**src/rtl/pixel_compositor.sv**
```systemverilog
// pixel_compositor -- final VGA output stage.
//
// Delays blank/hsync/vsync by SYNC_DLY cycles and overlays NUM_CURSORS
// crosshairs on a pixel chosen from live video, a stored R3:G3:B2 frame or
// black. The source only switches on a vsync_out falling edge, so a frame is
// never split between two sources. Output frames are counted in frame_count.
//
// Ports:
//   clk, reset_n         pixel clock, asynchronous active-low reset
//   video_rgb            live pixel, already SYNC_DLY-1 cycles behind hcount
//   frame_rgb8           stored pixel R3:G3:B2, aligned with video_rgb
//   in_display           stored-frame area flag, aligned with video_rgb
//   hcount, vcount       raster position (undelayed)
//   blank, hsync, vsync  raster controls (blank high, syncs low active)
//   src_sel_req          0 live, 1 stored, 2/3 black
//   cursor_en/x/y/color  packed per-cursor controls, cursor k at [k*W +: W]
//   pixel_out            registered output pixel
//   blank_out/hsync_out/vsync_out  controls delayed SYNC_DLY cycles
//   src_active           source currently applied
//   frame_count          vsync_out falling edges since reset (wraps)
//
// Build option: define PIXEL_COMPOSITOR_CURSOR_INVERT_EN to make cursor hits
// invert the base pixel instead of adding the cursor colour.

module pixel_compositor #(
  parameter int PIX_W       = 24,
  parameter int NUM_CURSORS = 2,
  parameter int SYNC_DLY    = 44,
  parameter int HW          = 11,
  parameter int VW          = 10
) (
  input  logic                         clk,
  input  logic                         reset_n,
  input  logic [PIX_W-1:0]             video_rgb,
  input  logic [7:0]                   frame_rgb8,
  input  logic [HW-1:0]                hcount,
  input  logic [VW-1:0]                vcount,
  input  logic                         blank,
  input  logic                         hsync,
  input  logic                         vsync,
  input  logic                         in_display,
  input  logic [1:0]                   src_sel_req,
  input  logic [NUM_CURSORS-1:0]       cursor_en,
  input  logic [NUM_CURSORS*HW-1:0]    cursor_x,
  input  logic [NUM_CURSORS*VW-1:0]    cursor_y,
  input  logic [NUM_CURSORS*PIX_W-1:0] cursor_color,
  output logic [PIX_W-1:0]             pixel_out,
  output logic                         blank_out,
  output logic                         hsync_out,
  output logic                         vsync_out,
  output logic [1:0]                   src_active,
  output logic [15:0]                  frame_count
);

  localparam int CW = PIX_W / 3;     // bits per colour channel
  localparam int HD = SYNC_DLY - 1;  // cursor-hit pipeline depth

  typedef enum logic {
    ST_STABLE  = 1'b0,
    ST_PENDING = 1'b1
  } state_t;

  // ---------------------------------------------------------------------
  // Delay lines. Bit 0 is the newest sample; the MSB drives the outputs.
  // ---------------------------------------------------------------------
  logic [SYNC_DLY-1:0]    blank_dly_q, blank_dly_d;
  logic [SYNC_DLY-1:0]    hsync_dly_q, hsync_dly_d;
  logic [SYNC_DLY-1:0]    vsync_dly_q, vsync_dly_d;
  logic [NUM_CURSORS-1:0] hit_now;
  logic [NUM_CURSORS-1:0] hit_dly_q [HD];
  logic [NUM_CURSORS-1:0] hit_dly_d [HD];

  always_comb begin
    blank_dly_d = {blank_dly_q[SYNC_DLY-2:0], blank};
    hsync_dly_d = {hsync_dly_q[SYNC_DLY-2:0], hsync};
    vsync_dly_d = {vsync_dly_q[SYNC_DLY-2:0], vsync};

    hit_now = '0;
    for (int k = 0; k < NUM_CURSORS; k++) begin
      hit_now[k] = cursor_en[k] &&
                   ((hcount == cursor_x[k*HW +: HW]) ||
                    (vcount == cursor_y[k*VW +: VW]));
    end

    hit_dly_d[0] = hit_now;
    for (int i = 1; i < HD; i++) begin
      hit_dly_d[i] = hit_dly_q[i-1];
    end
  end

  // Hits and blank as seen by the output register: the last hit stage lines
  // up with video_rgb, and the second-to-last blank stage is the value that
  // blank_out takes on the same edge as pixel_out.
  logic [NUM_CURSORS-1:0] hit_al;
  logic                   blank_al;

  assign hit_al   = hit_dly_q[HD-1];
  assign blank_al = blank_dly_q[SYNC_DLY-2];

  // ---------------------------------------------------------------------
  // Pixel datapath
  // ---------------------------------------------------------------------
  // Repeat the short field MSB-first until the channel is full, so 3'b111
  // maps to all-ones and 3'b000 to zero.
  function automatic logic [CW-1:0] rep3(input logic [2:0] v);
    logic [CW-1:0] r;
    r = '0;
    for (int i = 0; i < CW; i++) r[CW-1-i] = v[2-(i%3)];
    return r;
  endfunction

  function automatic logic [CW-1:0] rep2(input logic [1:0] v);
    logic [CW-1:0] r;
    r = '0;
    for (int i = 0; i < CW; i++) r[CW-1-i] = v[1-(i%2)];
    return r;
  endfunction

  logic [1:0]       src_active_q, src_active_d;
  logic [PIX_W-1:0] pixel_q, pixel_d;
  logic [PIX_W-1:0] base;
  logic [PIX_W-1:0] overlay;

  always_comb begin
    case (src_active_q)
      2'd0:    base = video_rgb;
      2'd1:    base = in_display ? {rep3(frame_rgb8[7:5]),
                                    rep3(frame_rgb8[4:2]),
                                    rep2(frame_rgb8[1:0])} : '1;
      default: base = '0;
    endcase
  end

`ifdef PIXEL_COMPOSITOR_CURSOR_INVERT_EN
  // Any number of hits gives one inversion; cursor colours play no part.
  assign overlay = (|hit_al) ? ~base : base;
`else
  // One extra bit catches the carry; clamping after every addition gives the
  // same result as clamping the full sum because the sum only grows.
  always_comb begin
    logic [CW:0] acc;
    overlay = base;
    acc     = '0;
    for (int c = 0; c < 3; c++) begin
      acc = {1'b0, base[c*CW +: CW]};
      for (int k = 0; k < NUM_CURSORS; k++) begin
        if (hit_al[k]) begin
          acc = acc + {1'b0, cursor_color[k*PIX_W + c*CW +: CW]};
          if (acc[CW]) acc = {1'b0, {CW{1'b1}}};
        end
      end
      overlay[c*CW +: CW] = acc[CW-1:0];
    end
  end
`endif

  assign pixel_d = blank_al ? '0 : overlay;

  // ---------------------------------------------------------------------
  // Source-switch FSM and frame counter
  // ---------------------------------------------------------------------
  state_t      state_q, state_d;
  logic [1:0]  pend_src_q, pend_src_d;
  logic        vs_prev_q;
  logic        vs_fall;
  logic [15:0] frame_count_q, frame_count_d;

  // vs_prev_q resets to 1 like the delay line, so release gives no edge.
  assign vs_fall = vs_prev_q & ~vsync_dly_q[SYNC_DLY-1];

  always_comb begin
    state_d       = state_q;
    src_active_d  = src_active_q;
    pend_src_d    = pend_src_q;
    frame_count_d = frame_count_q;

    if (vs_fall) frame_count_d = frame_count_q + 16'd1;

    case (state_q)
      ST_STABLE: begin
        if (src_sel_req != src_active_q) begin
          pend_src_d = src_sel_req;
          state_d    = ST_PENDING;
        end
      end
      ST_PENDING: begin
        // pend_src tracks the request every cycle, so the last value wins.
        pend_src_d = src_sel_req;
        if (src_sel_req == src_active_q) begin
          state_d = ST_STABLE;
        end else if (vs_fall) begin
          src_active_d = pend_src_q;
          state_d      = ST_STABLE;
        end
      end
      default: state_d = ST_STABLE;
    endcase
  end

  // ---------------------------------------------------------------------
  // Registers
  // ---------------------------------------------------------------------
  always_ff @(posedge clk or negedge reset_n) begin
    if (!reset_n) begin
      blank_dly_q   <= '1;
      hsync_dly_q   <= '1;
      vsync_dly_q   <= '1;
      for (int i = 0; i < HD; i++) hit_dly_q[i] <= '0;
      pixel_q       <= '0;
      state_q       <= ST_STABLE;
      src_active_q  <= 2'd0;
      pend_src_q    <= 2'd0;
      vs_prev_q     <= 1'b1;
      frame_count_q <= '0;
    end else begin
      blank_dly_q   <= blank_dly_d;
      hsync_dly_q   <= hsync_dly_d;
      vsync_dly_q   <= vsync_dly_d;
      for (int i = 0; i < HD; i++) hit_dly_q[i] <= hit_dly_d[i];
      pixel_q       <= pixel_d;
      state_q       <= state_d;
      src_active_q  <= src_active_d;
      pend_src_q    <= pend_src_d;
      vs_prev_q     <= vsync_dly_q[SYNC_DLY-1];
      frame_count_q <= frame_count_d;
    end
  end

  assign pixel_out   = pixel_q;
  assign blank_out   = blank_dly_q[SYNC_DLY-1];
  assign hsync_out   = hsync_dly_q[SYNC_DLY-1];
  assign vsync_out   = vsync_dly_q[SYNC_DLY-1];
  assign src_active  = src_active_q;
  assign frame_count = frame_count_q;

endmodule

```
**config.mk**
```make
export PLATFORM = ihp-sg13g2
export DESIGN_NAME = pixel_compositor
export DESIGN_NICKNAME = d
export VERILOG_FILES = /design/src/rtl/pixel_compositor.sv
export SDC_FILE = /design/constraint.sdc
export NUM_CORES = 1
export LEC_CHECK = 0
export ABC_CLOCK_PERIOD_IN_PS = 5100
export BUFFER_PORTS_ARGS = -buffer_cell sg13g2_buf_2
export CORE_MARGIN = 35
export CORE_UTILIZATION = 60
export CTS_BUF_LIST = sg13g2_buf_8
export DETAILED_ROUTE_END_ITERATION = 16
export PLACE_DENSITY_LB_ADDON = 0.12
export SETUP_SLACK_MARGIN = 0.1
export SYNTH_ARGS = -nofsm -noshare
export SYNTH_HDL_FRONTEND = slang
export SYNTH_SLANG_ARGS = --single-unit
```
**constraint.sdc**
```tcl
create_clock -name clk -period 5.1 [get_ports clk]
set_clock_uncertainty 0.2 [all_clocks]
set_input_delay 0 -clock clk [delete_from_list [all_inputs] [get_ports clk]]
set_output_delay 0 -clock clk [all_outputs]
set_load 0.05 [all_outputs]
```
-- Yosys cells after proc, flatten, opt, wreduce, memory -nomap -nowiden
Cells that the tools add are included.
- $add $sub $neg: 7
- equal/unequal tests: 8
- multiplexer cells: 21
- reduce and logical (&&, ||, !) cells: 6
- bitwise operators: 4
- operators with widths (cell ; count):
    two-way mux 8 bit ; 12
    two-way mux 24 bit ; 2
    one-hot mux 24 bit (2 select lines) ; 1
    adder 8 x 8 -> 9 bit ; 3
    adder 9 x 8 -> 9 bit ; 3
    == test 11 bit ; 2
    == test 10 bit ; 2
    adder 16 x 1 -> 16 bit, second input constant ; 1
    one-hot mux 2 bit (2 select lines) ; 1
    two-way mux 1 bit ; 3
    NOT 1 bit ; 3
    AND reduction 3 bit ; 1
    == test 2 x 1 -> 1 bit, second input constant ; 1
    == test 2 bit ; 1
    logical AND 1 bit ; 2
    logical NOT 2 bit ; 1
    logical OR 1 bit ; 2
    two-way mux 2 bit ; 1
    != test 2 bit ; 1
    != test 2 bit, second input constant ; 1
    one-hot mux 1 bit (2 select lines) ; 1
    AND 1 bit ; 1
- register bits: 264
- word-level logic and storage cells: 98
- output and inout bits: 45
- bits of input ports: 153

-- Depth between registers and ports, before layout
Gate-level depths: netlist of run 1.
- word-level depth: 9
- mapped depth: 21

-- Worst setup path before layout of run 1
Ideal clock, no wire load.
- path kind: register to register
- start: register src_active_q[0], in the netlist src_active[0]
- end: register pixel_q[5], in the netlist pixel_out[5]
- stages on the path, launching flop included: 22
- setup time: 138 ps
- path buffers: 7
- required time: 4762 ps
- data arrival time: 2539 ps
- path slack: 2223 ps
- cell sequence: dfrbpq_1 buf_8 buf_8 or2_1 and3_1 buf_1 xnor2_1 nor2_1 a221oi_1 buf_2 o21ai_1 a221oi_1 buf_2 nand2b_1 a221oi_1 or3_1 buf_1 and2_1 buf_2 xnor2_1 mux2_1 a221oi_1
- word-level cells in the longest chain between the ends: 9
- elaborated cells on any way between the ends: 10
- those cells by class: add/sub (2); eq/ne (1); mux (6); reduce/logical (1)
- RTL lines (item ; line ; source):
    start: declaration ; 119 ; logic [1:0] src_active_q, src_active_d;
    start signal: assignment ; 222 ; src_active_q <= src_active_d;
    == test 2 x 1 -> 1 bit / logical NOT 2 bit (equally long branches) ; 125 ; case (src_active_q)
    one-hot mux 24 bit (2 select lines) (*) ; 125 ;
    adder 8 x 8 -> 9 bit ; 148 ; acc = acc + {1'b0, cursor_color[k*PIX_W + c*CW +: CW]};
    two-way mux 8 bit ; 149 ; if (acc[CW]) acc = {1'b0, {CW{1'b1}}};
    two-way mux 8 bit (*) ; 147 ; if (hit_al[k]) begin
    adder 9 x 8 -> 9 bit ; 148 ;
    two-way mux 8 bit ; 149 ;
    two-way mux 8 bit (*) ; 147 ;
    two-way mux 24 bit (*) ; 157 ; assign pixel_d = blank_al ? '0 : overlay;
    named net pixel_d[5] ; 120 ; logic [PIX_W-1:0] pixel_q, pixel_d;
    end signal: assignment ; 220 ; pixel_q <= pixel_d;
    end: declaration ; 120 ;
The timed path passes the listed nets; every way through them passes the cells marked *.
A chain may end at the register's enable or synchronous reset.

-- Worst setup path after layout of run 1
- start: register src_active_q[0], in the netlist src_active[0]
- end: register pixel_q[6], in the netlist pixel_out[6]
Same word-level chain as after synthesis.

==> flow_metrics.env, run 1 <==
export IMPL_result_of_the_run="finished, violations left"
export IMPL_failing_checks="hold timing"
export IMPL_synth_cell_types=37
export IMPL_final_util_pct=77.9
export IMPL_numCtsBuffers=43
export IMPL_grt_metal2_usage_pct=22.0
export IMPL_whs_path_depth=0
export IMPL_place_hpwl_um=30200
export IMPL_number_of_global_route_vias_before_repair=8794
export IMPL_total_leakage_power_nw=689
export IMPL_post_synth_top_count_cell="sg13g2_dfrbpq_1"
export IMPL_initial_core_util_pct=61.3
export IMPL_well_tap_count=0
export IMPL_fmax_mhz=250
export IMPL_fin_setup_tns_ps=0
export IMPL_final_setup_worst_slack_ps=1100
export IMPL_gp_congestion=0.581
export IMPL_gr_max_usage_layer="Metal2"
export IMPL_max_slew_margin_pct=86.5
export IMPL_design_die_area_sq_um=65100
export IMPL_cts_root_buf="sg13g2_buf_8"
export IMPL_setup_viol=0
export IMPL_antenna_left=0
export IMPL_synth_avg_cell_area_sq_um=20.5
export IMPL_worst_hold_startpoint="blank_dly_q[34]$_DFF_PN1_"
export IMPL_route_vias_total=8673
export IMPL_final_layout_size_suffix_gt1_share_pct=18.4
export IMPL_gr_usage_metal4_pct=0
export IMPL_synth_yosys_seq_area_share_pct=62.9
export IMPL_floorplan_die_height_um=255
export IMPL_timing_final_crit_period_ps=4000
export IMPL_post_cts_sizing_count=0
export IMPL_grt_pass1_wl_um=64500
export IMPL_synth_area_leader_cell="sg13g2_dfrbpq_1"
export IMPL_drt_vias_per_instance=6.10
export IMPL_hold_end="blank_dly_q[35]$_DFF_PN1_"
export IMPL_critical_path_class="flip-flop to flip-flop"
export IMPL_grt_overflow_total=0
export IMPL_metal3_usage_pct=13.1
export IMPL_finalHoldViolations=23
export IMPL_fin_area_sq_um=26100
export IMPL_cts_sink_count=264
export IMPL_final_cycle_utilization_of_the_critical_path_pct=78.4
export IMPL_synth_top_area_share_pct=62.9
export IMPL_number_of_placement_rows=48
export IMPL_detail_route_drc_violations=0
export IMPL_grt_usage_pct=8.55
export IMPL_worst_setup_path_start_kind="flip-flop"
export IMPL_synth_yosys_warnings=1
export IMPL_dp_worst_setup_slack_ps=1780
export IMPL_drt_pass1_iterations=4
export IMPL_die_width_um=255
export IMPL_max_vdd_ir_drop_mv=2.60
export IMPL_cts_hold_fix_buffers=160
export IMPL_synthesis_nets=1154
export IMPL_worstReg2RegEnd="pixel_out[6]$_DFF_PN0_"
export IMPL_cts_htree_levels=3
export IMPL_totalWireLength_um=44100
export IMPL_synth_top_cells_by_count="264 x sg13g2_dfrbpq_1, 66 x sg13g2_nor2_1, 59 x sg13g2_o21ai_1, 59 x sg13g2_xor2_1, 58 x sg13g2_nand2_1"
export IMPL_unrepaired_setup_endpoints_after_global_routing="false"
export IMPL_critical_path_peak_fanout=8
export IMPL_clk_pin_slew_ps=40
export IMPL_n_fill_cell=1257
export IMPL_post_cts_setup_repair_bufs=0
export IMPL_maxCapViolations=0
export IMPL_area_growth_syn_to_layout_pct=27.0
export IMPL_grt_start_max_net_pins=9
export IMPL_fin_nets=1568
export IMPL_clk_latency_ps=280
export IMPL_ys_ff_latch=264
export IMPL_worst_reg_to_reg_setup_slack_ps=1100
export IMPL_power_mw=5.20
export IMPL_syn_area_sq_um=20600
export IMPL_number_of_antenna_violations_at_the_first_check_in_global_routing=0
export IMPL_first_iter_violations=552
export IMPL_max_slew_worst_pin_slew_ps=338
export IMPL_reg2reg_depth=18
export IMPL_post_place_cells=1207
export IMPL_min_path_type="flip-flop to flip-flop"
export IMPL_worst_endpoint_arrival_ps=3940
export IMPL_clock_tree_from_tritoncts="done"
export IMPL_cts_path_max_buffers=3
export IMPL_routed_wire_length_per_instance_um=31.0
export IMPL_core_region_area_sq_um=33500
export IMPL_worst_setup_path_end_kind="flip-flop"
export IMPL_slew_viol_final=0
export IMPL_synth_ff_type="sg13g2_dfrbpq_1"
export IMPL_fanout_violations=0
export IMPL_design_portCount=198
export IMPL_netlist_instances=1001
export IMPL_placement_io_buffers=197
export IMPL_timing_rr_start="src_active[0]$_DFFE_PN0P_"
export IMPL_post_synth_main_area_contributors="sg13g2_dfrbpq_1 63%, sg13g2_xor2_1 4.2%, sg13g2_xnor2_1 2.8%"
export IMPL_dpl_instance_area_sq_um=22300
export IMPL_diodes=0
export IMPL_fin_worst_hold_slack_ps=-7.67
export IMPL_instances_no_fill=1422
export IMPL_critPathRequiredTime_ps=5040
export IMPL_power_density_nw_per_um2=199
## area by class of cell
type | count | area [sq um] | share of cell area, %
multi-input cells | 627 | 6760 | 25.9
clock inverters | 2 | 16.3 | 0.0625
inverters | 49 | 267 | 1.02
clock buffers | 50 | 1180 | 4.52
flip-flops and latches | 264 | 12900 | 49.5
repair buffers | 430 | 4960 | 19.0
## worst max-delay path, cell delays in order (launching register included)
cell and delay (ps):
sg13g2_dfrbpq_1 250, sg13g2_buf_1 170, sg13g2_buf_1 170, sg13g2_or2_1 120
sg13g2_and3_1 150, sg13g2_xnor2_1 150, sg13g2_nor2_1 80, sg13g2_a221oi_1 320
sg13g2_o21ai_1 190, sg13g2_a221oi_1 320, sg13g2_nand2b_1 140, sg13g2_a221oi_1 190
sg13g2_or3_1 160, sg13g2_and2_1 150, sg13g2_a21o_1 100, sg13g2_dlygate4sd3_1 370
sg13g2_nand4_1 80, sg13g2_dlygate4sd3_1 400, sg13g2_a221oi_1 140
## cell usage in the layout (no fill, tap or decap), types with 5 or more instances in the layout
| cell type | netlist | routed |
|---|---|---|
| sg13g2_dfrbpq_1 | 264 | 264 |
| sg13g2_buf_2 | 18 | 197 |
| sg13g2_dlygate4sd3_1 | 0 | 163 |
| sg13g2_buf_1 | 32 | 70 |
| sg13g2_nor2_1 | 66 | 66 |
| sg13g2_o21ai_1 | 59 | 59 |
| sg13g2_xor2_1 | 59 | 59 |
| sg13g2_nand2_1 | 58 | 58 |
| sg13g2_inv_1 | 49 | 50 |
| sg13g2_buf_8 | 5 | 50 |
| sg13g2_a21oi_1 | 48 | 48 |
| sg13g2_xnor2_1 | 40 | 40 |
| sg13g2_nand3_1 | 36 | 36 |
| sg13g2_or2_1 | 31 | 31 |
| sg13g2_a221oi_1 | 29 | 29 |
| sg13g2_nor3_1 | 23 | 23 |
| sg13g2_and3_1 | 21 | 21 |
| sg13g2_a21o_1 | 21 | 21 |
| sg13g2_mux2_1 | 21 | 21 |
| sg13g2_a22oi_1 | 19 | 19 |
| sg13g2_and2_1 | 14 | 14 |
| sg13g2_nand4_1 | 14 | 14 |
| sg13g2_nor4_1 | 12 | 12 |
| sg13g2_nand2b_1 | 11 | 11 |
| sg13g2_nand3b_1 | 10 | 10 |
| sg13g2_nor2b_1 | 9 | 9 |
| sg13g2_or3_1 | 8 | 8 |
| sg13g2_and4_1 | 5 | 5 |
## metal layers
| layer | up-vias | wire length, um | part of all wire, % |
|---|---|---|---|
| Metal5 | - | 55 | 0.12 |
| Metal2 | 4015 | 24600 | 56 |
| Metal4 | 4 | 954 | 2.2 |
| Metal1 | 4470 | - | - |
| Metal3 | 184 | 18500 | 42 |
## registers in the layout, summed over array words and instances (netlist names), 2 cells and up
name and count:
blank_dly_q 44, frame_count 16, hit_al 2, hit_dly_d 84, hsync_dly_q 44, pend_src_q 2
pixel_out 24, src_active 2, vsync_dly_q 44
## logic make-up after synthesis
logic type / synth area share, %
buffers and inverters: 4.22
XOR/XNOR: 6.99
AO/OA/AOI/OAI: 9.21
AND/OR/NAND/NOR: 14.7
flip-flops: 62.9
multiplexers: 1.95
## worst max path at each step
stage,from,to,slack [ps]
3_5_place_dp,src_active[0]$_DFFE_PN0P_,pixel_out[12]$_DFF_PN0_,1780
5_1_grt,src_active[0]$_DFFE_PN0P_,pixel_out[6]$_DFF_PN0_,820
4_1_cts,src_active[0]$_DFFE_PN0P_,pixel_out[6]$_DFF_PN0_,1170
2_1_floorplan,src_active[0]$_DFFE_PN0P_,pixel_out[5]$_DFF_PN0_,2220
6_report,src_active[0]$_DFFE_PN0P_,pixel_out[6]$_DFF_PN0_,1100
3_3_place_gp,src_active[0]$_DFFE_PN0P_,pixel_out[11]$_DFF_PN0_,1960
## power breakdown
group	switching (mW)	internal [mW]
clock	0.527	0.724
combinational	0.597	0.437
sequential	0.0304	2.89
(Power assumes the default switching activity.)
==> inputs of run 2 (changes only) <==
ABC_CLOCK_PERIOD_IN_PS = 3700   (was 5100)
CORE_UTILIZATION = 57   (was 60)
clock period = 3.7 ns   (was 5.1 ns; I/O delays follow)
==> flow_metrics.env, run 2 (same netlist as run 1, synthesis figures left out) <==
export IMPL_timing_final_crit_period_ps=3420
export IMPL_power_density_nw_per_um2=273
export IMPL_timing_rr_start="src_active[0]$_DFFE_PN0P_"
export IMPL_cts_path_max_buffers=3
export IMPL_grt_usage_pct=7.69
export IMPL_well_tap_count=0
export IMPL_hold_end="hsync_dly_q[17]$_DFF_PN1_"
export IMPL_multiInputGateArea_sq_um=6760
export IMPL_route_vias_total=8388
export IMPL_final_layout_size_suffix_gt1_share_pct=18.4
export IMPL_finalHoldViolations=38
export IMPL_n_fill_cell=1443
export IMPL_detailroute_wirelength_metal3_um=18200
export IMPL_max_slew_worst_pin_slew_ps=330
export IMPL_grt_start_max_net_pins=9
export IMPL_dpl_instance_area_sq_um=22300
export IMPL_critPathRequiredTime_ps=3660
export IMPL_dp_worst_setup_slack_ps=466
export IMPL_routedLengthmetal2_um=21700
export IMPL_worst_setup_path_end_kind="flip-flop"
export IMPL_min_path_type="flip-flop to flip-flop"
export IMPL_final_cycle_utilization_of_the_critical_path_pct=92.5
export IMPL_worst_setup_path_start_kind="flip-flop"
export IMPL_worst_endpoint_arrival_ps=3380
export IMPL_whs_path_depth=0
export IMPL_placement_io_buffers=197
export IMPL_final_setup_worst_slack_ps=277
export IMPL_design_portCount=198
export IMPL_area_growth_syn_to_layout_pct=26.3
export IMPL_fin_worst_hold_slack_ps=-5.20
export IMPL_clk_pin_slew_ps=40
export IMPL_unrepaired_setup_endpoints_after_global_routing="true"
export IMPL_reg2reg_depth=17
export IMPL_place_hpwl_um=29900
export IMPL_fin_setup_tns_ps=0
export IMPL_totalWireLength_um=40600
export IMPL_clk_latency_ps=280
export IMPL_number_of_placement_rows=49
export IMPL_drt_pass1_iterations=5
export IMPL_setup_viol=0
export IMPL_fin_nets=1567
export IMPL_numCtsBuffers=42
export IMPL_grt_overflow_total=0
export IMPL_post_place_cells=1207
export IMPL_worst_hold_startpoint="hsync_dly_q[16]$_DFF_PN1_"
export IMPL_max_slew_margin_pct=86.8
export IMPL_first_iter_violations=482
export IMPL_design_die_area_sq_um=67600
export IMPL_power_mw=7.09
export IMPL_clock_tree_from_tritoncts="done"
export IMPL_instances_no_fill=1419
export IMPL_cts_root_buf="sg13g2_buf_8"
export IMPL_failing_checks="hold timing"
export IMPL_detailroute_wirelength_metal4_um=821
export IMPL_core_region_area_sq_um=35100
export IMPL_cts_htree_levels=3
export IMPL_max_ffs_per_register=84
export IMPL_result_of_the_run="finished, violations left"
export IMPL_layout_commonest_cell="sg13g2_dfrbpq_1"
export IMPL_seqCellArea_sq_um=12900
export IMPL_initial_core_util_pct=58.5
export IMPL_diodes=0
export IMPL_fin_area_sq_um=26000
export IMPL_die_width_um=260
export IMPL_grt_pass1_wl_um=61500
export IMPL_antenna_left=0
export IMPL_critical_path_class="flip-flop to flip-flop"
export IMPL_max_vdd_ir_drop_mv=3.29
export IMPL_fmax_mhz=292
export IMPL_slew_viol_final=0
export IMPL_number_of_antenna_violations_at_the_first_check_in_global_routing=0
export IMPL_total_leakage_power_nw=784
export IMPL_cts_sink_count=264
export IMPL_worst_reg_to_reg_setup_slack_ps=280
export IMPL_number_of_global_route_vias_before_repair=8772
export IMPL_drt_vias_per_instance=5.91
export IMPL_fanout_violations=0
export IMPL_layout_common_cells="264 x sg13g2_dfrbpq_1, 198 x sg13g2_buf_2, 151 x sg13g2_dlygate4sd3_1"
export IMPL_maxCapViolations=0
export IMPL_detail_route_drc_violations=0
export IMPL_critical_path_peak_fanout=8
export IMPL_floorplan_die_height_um=260
export IMPL_gp_congestion=0.604
export IMPL_worstReg2RegEnd="pixel_out[0]$_DFF_PN0_"
export IMPL_routed_wire_length_per_instance_um=28.6
==> run 2: report_power, final <==
group          switching (mW)  total, mW  internal (mW)
Sequential             0.0364       4.02           3.98
Clock                   0.693       1.67          0.974
Combinational           0.801       1.41          0.605
==> run 2: cell type report <==
class	instances	area share [%]
inverters	49	1.03
repair buffers	430	18.7
clock buffers	49	4.45
flip-flops and latches	264	49.8
multi-input cells	627	26.0
==> run 2: timing repair <==
item | CTS | global route
hold endpoints to repair | 149 | 2
hold buffers | 149 | 2
setup endpoints to repair | 0 | 5
resized for setup | 0 | 1
setup buffers | 0 | 12
==> run 2: critical path: stages, from the launching register on <==
cell                  delay [ps]
sg13g2_dfrbpq_1              230
sg13g2_buf_1                 180
sg13g2_nand3b_1              240
sg13g2_and4_1                180
sg13g2_nor2_1                100
sg13g2_nor2_1                 90
sg13g2_a221oi_1              240
sg13g2_o21ai_1               180
sg13g2_a221oi_1              220
sg13g2_buf_1                 150
sg13g2_nor2b_1                50
sg13g2_a221oi_1              110
sg13g2_or3_1                 150
sg13g2_a22oi_1                80
sg13g2_nor3_1                170
sg13g2_nor2b_2               210
sg13g2_a221oi_1               90
sg13g2_dlygate4sd3_1         400
==> run 2: metrics by stage <==
stage,util [%],hold slack [ps]
after floorplan,-,-149
after global placement,63.4,-92.1
after detailed placement,63.4,-91.1
after CTS,73.6,0.0657
after global routing,73.9,-0.0912
final,73.9,-5.20
==> run 2: routing by layer <==
layer	global-route usage [%]	part of all wire, %	vias to the layer above
Metal5	0	0.0025	-
Metal4	0.0249	2.0	2
Metal3	12.6	45	172
Metal2	18.7	53	3745
Metal1	-	-	4469
==> run 2: worst max-delay path by stage <==
stage,to,cells past startpoint,slack (ps),start
3_3_place_gp,pixel_out[11]$_DFF_PN0_,16,610,src_active[1]$_DFFE_PN0P_
3_5_place_dp,pixel_out[12]$_DFF_PN0_,16,470,src_active[1]$_DFFE_PN0P_
4_1_cts,pixel_out[0]$_DFF_PN0_,16,160,src_active[0]$_DFFE_PN0P_
2_1_floorplan,pixel_out[5]$_DFF_PN0_,21,820,src_active[0]$_DFFE_PN0P_
6_report,pixel_out[0]$_DFF_PN0_,17,280,src_active[0]$_DFFE_PN0P_
5_1_grt,pixel_out[0]$_DFF_PN0_,17,40,src_active[0]$_DFFE_PN0P_
==> inputs of run 3 (changes only) <==
ABC_AREA = 1   (was default)
CORE_UTILIZATION = 56   (was 57)
REMOVE_ABC_BUFFERS = 1   (was default)
==> flow_metrics.env, run 3 <==
export IMPL_result_of_the_run="finished, violations left"
export IMPL_failing_checks="hold timing"
export IMPL_synth_cell_types=28
export IMPL_critPathRequiredTime_ps=3680
export IMPL_syn_area_sq_um=18600
export IMPL_grt_pass1_wl_um=54700
export IMPL_power_density_nw_per_um2=276
export IMPL_max_slew_worst_pin_slew_ps=269
export IMPL_synth_compound_area_share_pct=4.53
export IMPL_dominant_combinational_cell_family_by_area_after_synthesis="simple AND/OR/NAND/NOR gates"
export IMPL_die_width_um=252
export IMPL_grt_overflow_total=0
export IMPL_critPathMaxStageDelay_ps=390
export IMPL_synth_top_cells_by_count="264 x sg13g2_dfrbpq_1, 84 x sg13g2_nand2_1, 76 x sg13g2_xnor2_1"
export IMPL_synth_mux_area_share_pct=0.292
export IMPL_area_growth_syn_to_layout_pct=33.0
export IMPL_synth_yosys_warnings=1
export IMPL_fmax_mhz=295
export IMPL_synth_simple_area_share_pct=13.1
export IMPL_clk_latency_ps=290
export IMPL_worst_endpoint_arrival_ps=3380
export IMPL_gp_congestion=0.636
export IMPL_min_path_type="flip-flop to flip-flop"
export IMPL_max_ffs_per_register=84
export IMPL_synth_top_area_share_pct=69.4
export IMPL_clock_tree_from_tritoncts="done"
export IMPL_fin_nets=1449
export IMPL_timing_rr_start="src_active[1]$_DFFE_PN0P_"
export IMPL_layout_common_cells="262 x sg13g2_dfrbpq_1, 199 x sg13g2_buf_2, 172 x sg13g2_dlygate4sd3_1"
export IMPL_worstReg2RegEnd="pixel_out[3]$_DFF_PN0_"
export IMPL_synth_xor_area_share_pct=9.81
export IMPL_layout_commonest_cell="sg13g2_dfrbpq_1"
export IMPL_total_leakage_power_nw=701
export IMPL_design_die_area_sq_um=63700
export IMPL_drt_pass1_iterations=4
export IMPL_grt_start_max_net_pins=9
export IMPL_netlist_instances=816
export IMPL_worst_setup_path_start_kind="flip-flop"
export IMPL_slew_viol_final=0
export IMPL_totalWireLength_um=36700
export IMPL_place_hpwl_um=26600
export IMPL_max_slew_margin_pct=89.3
export IMPL_fin_worst_hold_slack_ps=-6.83
export IMPL_diodes=0
export IMPL_cts_htree_levels=3
export IMPL_unrepaired_setup_endpoints_after_global_routing="true"
export IMPL_setup_viol=0
export IMPL_critical_path_slowest_cell="sg13g2_dlygate4sd3_1"
export IMPL_worst_reg_to_reg_setup_slack_ps=310
export IMPL_whs_path_depth=0
export IMPL_critical_path_peak_fanout=8
export IMPL_placement_io_buffers=197
export IMPL_number_of_placement_rows=47
export IMPL_post_synth_top_count_cell="sg13g2_dfrbpq_1"
export IMPL_cts_path_max_buffers=3
export IMPL_final_layout_size_suffix_gt1_share_pct=25.2
export IMPL_routed_wire_length_per_instance_um=28.2
export IMPL_critical_path_class="flip-flop to flip-flop"
export IMPL_floorplan_die_height_um=252
export IMPL_clk_pin_slew_ps=40
export IMPL_synth_area_leader_cell="sg13g2_dfrbpq_1"
export IMPL_detail_route_drc_violations=0
export IMPL_number_of_global_route_vias_before_repair=7579
export IMPL_antenna_left=0
export IMPL_first_iter_violations=230
export IMPL_maxCapViolations=0
export IMPL_ys_ff_latch=264
export IMPL_drt_vias_per_instance=5.35
export IMPL_route_vias_total=6973
export IMPL_numCtsBuffers=43
export IMPL_most_prevalent_standard_cell_on_the_critical_path="sg13g2_nand2_2"
export IMPL_number_of_antenna_violations_at_the_first_check_in_global_routing=0
export IMPL_design_portCount=198
export IMPL_max_vdd_ir_drop_mv=2.95
export IMPL_hold_end="blank_dly_q[39]$_DFF_PN1_"
export IMPL_worst_setup_path_end_kind="flip-flop"
export IMPL_timing_final_crit_period_ps=3390
export IMPL_final_util_pct=76.5
export IMPL_well_tap_count=0
export IMPL_cts_root_buf="sg13g2_buf_8"
export IMPL_initial_core_util_pct=57.5
export IMPL_reg2reg_depth=32
export IMPL_synth_ff_type="sg13g2_dfrbpq_1"
export IMPL_fanout_violations=0
export IMPL_cts_sink_count=264
export IMPL_final_cycle_utilization_of_the_critical_path_pct=91.7
export IMPL_finalHoldViolations=38
export IMPL_post_synth_main_area_contributors="sg13g2_dfrbpq_1 69%, sg13g2_xnor2_1 5.9%, sg13g2_xor2_1 3.9%"
export IMPL_synth_yosys_seq_area_share_pct=69.4
export IMPL_core_region_area_sq_um=32400
export IMPL_synth_avg_cell_area_sq_um=22.8
export IMPL_grt_usage_pct=7.46
export IMPL_fin_setup_tns_ps=0
export IMPL_worst_hold_startpoint="blank_dly_q[38]$_DFF_PN1_"
-- run 3: cell types whose count changed after synthesis, sizes merged, moves of 28 or more --
cell	delta
a221oi	-29
o21ai	-28
nor2b	+39
or2	-31
xnor2	+36
nand2	+76
nor2	-43
buf	-49
-- run 3: cell type report --
class / count / area [sq um]
inverter: 50 / 299
clock buffer: 49 / 1160
timing repair buffer: 447 / 5200
fill: 1241 / 7610
multi-input combinational: 490 / 5190
clock inverter: 3 / 23.6
sequential: 264 / 12900
-- run 3: worst max-delay path by stage --
stage,startpoint,endpoint,slack [ps],cells past startpoint
2_1_floorplan,src_active[1]$_DFFE_PN0P_,pixel_out[16]$_DFF_PN0_,670,29
3_3_place_gp,src_active[1]$_DFFE_PN0P_,pixel_out[18]$_DFF_PN0_,520,29
3_5_place_dp,src_active[1]$_DFFE_PN0P_,pixel_out[22]$_DFF_PN0_,430,29
4_1_cts,src_active[1]$_DFFE_PN0P_,pixel_out[10]$_DFF_PN0_,170,36
5_1_grt,src_active[0]$_DFFE_PN0P_,pixel_out[8]$_DFF_PN0_,80,37
6_report,src_active[1]$_DFFE_PN0P_,pixel_out[3]$_DFF_PN0_,310,32
-- run 3: timing repair --
action                                  4_1_cts  5_1_grt
gates resized for setup                       0       10
setup buffers                                 0       22
endpoints found under the setup margin        0       18
endpoints found under the hold margin       168        2
hold buffers                                171        1
-- run 3: critical path, delay by kind of cell (launching register included) --
family	cells	cell delay [ps]
simple gates	22	1390
flops	1	220
buf+inv	5	860
xor+xnor	1	120
compound gates	4	490
-- run 3: metrics by stage --
step                      area (sq um)  setup WS, ps  power, mW  hold WS (ps)  instances
after floorplan                  18400           671       4.75          -149        804
after global placement           20600           517       5.02         -90.6       1057
after detailed placement         20600           425       5.03         -90.5       1057
after CTS                        24600           175       6.84       0.00372       1280
after global routing             24800          78.1       7.09         -1.69       1303
final                            24800           306       6.85         -6.83       1303
-- run 3: logic make-up (layout without fill, tap and decap cells) --
| group | count (synthesis) | count (layout) |
|---|---|---|
| AOI/OAI and AO/OA | 86 | 86 |
| and+or+nand+nor | 275 | 275 |
| buffers and inverters | 62 | 549 |
| muxes | 3 | 3 |
| DFF | 264 | 264 |
| xor gates and xnor gates | 126 | 126 |
-- run 3: layer usage --
layer,track usage (%),wire length [um],vias to the layer above
Metal1,-,-,3783
Metal2,16.5,18200,3106
Metal3,13.6,18100,80
Metal5,0,28,-
Metal4,0.0198,339,4
-- run 3: where the power goes --
part | internal [mW] | switching (mW)
sequential | 3.96 | 0.0283
combinational | 0.584 | 0.608
clock | 0.978 | 0.693
